### src/rtl/cdc_sync_pkg.sv
// Shared definitions for the CDC synchronizer bank: minimum chain depth,
// filter counter sizing and the bypass/filter mode tag.
package cdc_sync_pkg;

    localparam int MIN_SYNC_STAGES = 2;

    typedef enum logic {
        SYNC_BYPASS,
        SYNC_FILTER
    } sync_mode_e;

    function automatic int cnt_width(input int n);
        int w;
        w = $clog2(n + 1);
        return (w < 1) ? 1 : w;
    endfunction

endpackage

### src/rtl/sync_filter_ch.sv
// One channel: stability filter counter, o_q register and edge-pulse registers.
// Latency: 1 edge (bypass) or FILT_CYC edges after the sync bit settles; no backpressure.
// Edge registers exist only with MULTI_STAGE_SYNC_BANK_EDGE_EN defined.
module sync_filter_ch
    import cdc_sync_pkg::*;
#(
    parameter int FILT_CYC = 0
) (
    input  logic i_clk,
    input  logic i_rst_n,
    input  logic i_sync,
    input  logic i_rst_val,
    output logic o_q
`ifdef MULTI_STAGE_SYNC_BANK_EDGE_EN
    ,
    output logic o_rise,
    output logic o_fall,
    output logic o_chg_nxt
`endif
);

    localparam int CNT_W = cnt_width(FILT_CYC);

    logic r_q;
    logic w_q_nxt;

    // In bypass mode r_q acts as the final synchronizer stage.
    generate
        if (FILT_CYC == 0) begin : g_byp
            assign w_q_nxt = i_sync;
        end else begin : g_filt
            localparam logic [CNT_W-1:0] LAST = CNT_W'(FILT_CYC - 1);
            logic [CNT_W-1:0] r_cnt;
            logic             w_diff;
            logic             w_take;

            assign w_diff  = (i_sync != r_q);
            assign w_take  = w_diff && (r_cnt == LAST);
            assign w_q_nxt = w_take ? i_sync : r_q;

            always_ff @(posedge i_clk or negedge i_rst_n) begin
                if (!i_rst_n) begin
                    r_cnt <= '0;
                end else if (!w_diff || w_take) begin
                    r_cnt <= '0;
                end else begin
                    r_cnt <= r_cnt + 1'b1;
                end
            end
        end
    endgenerate

    always_ff @(posedge i_clk or negedge i_rst_n) begin
        if (!i_rst_n) begin
            r_q <= i_rst_val;
        end else begin
            r_q <= w_q_nxt;
        end
    end

    assign o_q = r_q;

`ifdef MULTI_STAGE_SYNC_BANK_EDGE_EN
    logic r_rise;
    logic r_fall;

    always_ff @(posedge i_clk or negedge i_rst_n) begin
        if (!i_rst_n) begin
            r_rise <= 1'b0;
            r_fall <= 1'b0;
        end else begin
            r_rise <= w_q_nxt & ~r_q;
            r_fall <= ~w_q_nxt & r_q;
        end
    end

    assign o_rise    = r_rise;
    assign o_fall    = r_fall;
    assign o_chg_nxt = w_q_nxt ^ r_q;
`endif

endmodule

### src/rtl/multi_stage_sync_bank.sv
// Bank of independent single-bit synchronizers with optional glitch filter and edge pulses.
// Latency: STAGES edges (bypass) or STAGES+FILT_CYC edges; no backpressure, levels only.
// Edge outputs are built only when MULTI_STAGE_SYNC_BANK_EDGE_EN is defined, else tied 0.
module multi_stage_sync_bank
    import cdc_sync_pkg::*;
#(
    parameter int               WIDTH    = 8,
    parameter int               STAGES   = 2,
    parameter logic [WIDTH-1:0] RST_VAL  = '0,
    parameter int               FILT_CYC = 0
) (
    input  logic             i_clk,
    input  logic             i_rst_n,
    input  logic [WIDTH-1:0] i_D,
    output logic [WIDTH-1:0] o_q,
    output logic [WIDTH-1:0] o_rise,
    output logic [WIDTH-1:0] o_fall,
    output logic             o_chg
);

    localparam sync_mode_e MODE  = (FILT_CYC == 0) ? SYNC_BYPASS : SYNC_FILTER;
    // Bypass mode borrows the channel's o_q register as the last chain stage.
    localparam int         CHAIN = (MODE == SYNC_BYPASS) ? STAGES - 1 : STAGES;

    generate
        if (STAGES < MIN_SYNC_STAGES) begin : g_bad_stages
            $error("multi_stage_sync_bank: STAGES must be at least 2");
        end
    endgenerate

    logic [WIDTH-1:0] r_s [CHAIN];
    logic [WIDTH-1:0] w_sy;

    always_ff @(posedge i_clk or negedge i_rst_n) begin
        if (!i_rst_n) begin
            for (int j = 0; j < CHAIN; j++) begin
                r_s[j] <= RST_VAL;
            end
        end else begin
            r_s[0] <= i_D;
            for (int j = 1; j < CHAIN; j++) begin
                r_s[j] <= r_s[j-1];
            end
        end
    end

    assign w_sy = r_s[CHAIN-1];

`ifdef MULTI_STAGE_SYNC_BANK_EDGE_EN
    logic [WIDTH-1:0] w_chg_nxt;
    logic             r_chg;
`endif

    genvar k;
    generate
        for (k = 0; k < WIDTH; k++) begin : g_ch
            sync_filter_ch #(
                .FILT_CYC (FILT_CYC)
            ) u_ch (
                .i_clk     (i_clk),
                .i_rst_n   (i_rst_n),
                .i_sync    (w_sy[k]),
                .i_rst_val (RST_VAL[k]),
                .o_q       (o_q[k])
`ifdef MULTI_STAGE_SYNC_BANK_EDGE_EN
                ,
                .o_rise    (o_rise[k]),
                .o_fall    (o_fall[k]),
                .o_chg_nxt (w_chg_nxt[k])
`endif
            );
        end
    endgenerate

`ifdef MULTI_STAGE_SYNC_BANK_EDGE_EN
    always_ff @(posedge i_clk or negedge i_rst_n) begin
        if (!i_rst_n) begin
            r_chg <= 1'b0;
        end else begin
            r_chg <= |w_chg_nxt;
        end
    end

    assign o_chg = r_chg;
`else
    assign o_rise = '0;
    assign o_fall = '0;
    assign o_chg  = 1'b0;
`endif

endmodule

### config.mk
export PLATFORM = ihp-sg13g2
export DESIGN_NAME = multi_stage_sync_bank
export DESIGN_NICKNAME = d
export VERILOG_FILES = /design/src/rtl/cdc_sync_pkg.sv /design/src/rtl/sync_filter_ch.sv /design/src/rtl/multi_stage_sync_bank.sv
export SDC_FILE = /design/constraint.sdc
export NUM_CORES = 1
export LEC_CHECK = 0
export ABC_CLOCK_PERIOD_IN_PS = 800
export BUFFER_PORTS_ARGS = -buffer_cell sg13g2_buf_2
export CAP_MARGIN = 0
export CELL_PAD_IN_SITES_DETAIL_PLACEMENT = 0
export CELL_PAD_IN_SITES_GLOBAL_PLACEMENT = 1
export CORE_AREA = 18 18 81 84
export DETAILED_ROUTE_END_ITERATION = 10
export DIE_AREA = 0 0 99 102
export PLACE_DENSITY_LB_ADDON = 0.1
export SYNTH_ARGS = -nofsm -noshare
export SYNTH_HDL_FRONTEND = slang
export SYNTH_SLANG_ARGS = --single-unit
### constraint.sdc
create_clock -name i_clk -period 0.8 [get_ports i_clk]
set_input_delay 0.08 -clock i_clk [delete_from_list [all_inputs] [get_ports i_clk]]
set_output_delay 0.08 -clock i_clk [all_outputs]
set_load 0.01 [all_outputs]
==> results.yml <==
final_layout:
  syn_to_final_growth_pct: 28.9
  fill_cells: 261
  num-multi-input-gates: 0
  final_nets: 77
  seqCellArea_um2: 784
  final_common_cell: "buf_2"
  final_cell_mix: "buf_2 (23), tielo (17), dfrbpq_1 (16), dlygate4sd3_1 (8), buf_1 (1)"
  stdcell_area_um2: 1250
  postLayoutCoreUtil: 0.313
  drive_gt1_frac: 0.354
  multi_input_area_um2: 0
  antenna-diode-count: 0
  final_cells: 65
timing:
  max_freq_mhz: 1970
  setup_slack_ps: 291
  drv_fanout: 0
  whs_ps: 198
  setup_viol: 0
  drv_slew: 0
  hold_viol: 0
  slew_headroom: 0.921
  worstMarginPinSlew_ps: 198
  setup_tns_ps: 0
  timing.final.crit_period_ps: 509
  fin_crit_sh: 0.636
  clock_skew_ps: 3.11
  rsz0062_at_grt: "no"
detailed_routing:
  drt-initial-drc-count: 0
  drt-wirelength-per-cell_um: 21.5
  drcViolationCount: 0
  num_vias: 247
  drtAntennaViolNets: 0
  dr.pass1.iters: 1
  viasPerCell: 3.80
  drt-total-wl_um: 1400
global_routing:
  track_usage: 0.0208
  busiest_layer: "Metal2"
  use_metal4: 0
  antenna_found_initial: 0
  grt_pass1_wl_um: 1990
  grt_pass1_vias: 300
  grt_use_metal3: 0.0346
  grt_util_metal2: 0.0498
  grt_max_degree: 9
  grt_overflow: 0
pwr:
  p_leak_nw: 180
  pwr_density_cell_nw_per_um2: 1160
  finalPower_mw: 1.45
  peakVddDrop_mv: 3.40
critical_path:
  rr_worst_depth: 0
  cp_top_family: "flip-flops"
  crit_fanout: 1
  end_kind: "primary output"
  reg2reg_to: "g_ch[5].u_ch.o_q"
  max_stage_delay_ps: 180
  start_kind: "flip-flop"
  crit_type: "reg2out"
  arrival_ps: 430
  worstPathRequired_ps: 720
  crit_chain: "buf_2"
  reg2reg_from: "r_s[5]"
  path_buf_inv: 1
  cp_slowest_cell: "dfrbpq_1"
  reg2reg_slack_ps: 510
die:
  fp.coreArea_um2: 4010
  io_pins: 35
  die_area_um2: 10100
  tap_cells: 0
  start_util: 0.243
  die_w_um: 99
  die_height_um: 102
  core.rowCount: 17
placement:
  portBuffers: 17
  placed_cells: 52
  gp_congestion: 0.467
  dpl_cell_area_um2: 1080
  pre_cts_ws_ps: 286
clock_tree:
  clockBufferDepth: 2
  cts_hold_buf: 8
  cts_sinks: 16
  cts_resized: 0
  cts_tree: "built"
  h-tree-depth: 2
  numCtsBuffers: 5
  clockRootBuffer: "buf_2"
  clkLatencyLatePin_ps: 170
  postCtsSetupRepairBufs: 0
  clk_pin_slew_ps: 40
logic_synthesis:
  syn_avg_cell_area_um2: 23.2
  ys_warn_count: 1
  ys_seq_area_frac: 0.806
  synth_cell_types: 3
  syn_area_um2: 973
  ys_ff_latch: 16
  syn-instance-count: 42
hold_path:
  min_path_type: "reg2reg"
  min_path_cells: 0
  hold-path-endpoint: "g_ch[6].u_ch.o_q"
  min_from: "r_s[6]"
run:
  max_cap_violations: 0
outcome:
  status: "completed"
-- cells in the mapped netlist, drive strengths merged --
library cell  count  area share
dfrbpq           16        0.81
buf              25        0.19
tielo             1      0.0075
-- cells by family (layout without fill, tap and decap cells) --
logic type             after synthesis  in the layout  share of synthesized area
other                                1             17                    0.00746
buffers and inverters               25             32                      0.187
flip-flops                          16             16                      0.806
-- state kept, by name (all words and copies together) (netlist names) --
name           flops
g_ch.u_ch.o_q      8
r_s                8
-- layout make-up --
type / count / area share
clock buffer: 5 / 0.0362
sequential: 16 / 0.625
timing repair buffer: 27 / 0.240
tie: 17 / 0.0984
-- where the power goes --
group	switching (mW)	internal (mW)	total [mW]
combinational	0.0420	0.0436	0.0856
sequential	0.00411	1.09	1.09
clock	0.150	0.123	0.273
-- worst max-delay path by stage --
stage / startpoint / endpoint / slack [ps] / depth (start not counted)
final: g_ch[2].u_ch.o_q / o_q[2] / 290 / 1
after global routing: g_ch[3].u_ch.o_q / o_q[3] / 230 / 1
after CTS: g_ch[2].u_ch.o_q / o_q[2] / 270 / 1
after detailed placement: i_rst_n / g_ch[3].u_ch.o_q / 290 / 2
after global placement: i_rst_n / g_ch[3].u_ch.o_q / 290 / 2
after floorplan: g_ch[0].u_ch.o_q / o_q[0] / 490 / 1
-- routing by layer --
metal / vias to the layer above / routed length, um / part of all wire
Metal3: 0 / 726 / 0.52
Metal4: 0 / 0 / 0
Metal5: - / 0 / 0
Metal1: 145 / - / -
Metal2: 102 / 672 / 0.48
(Power assumes the default switching activity.)
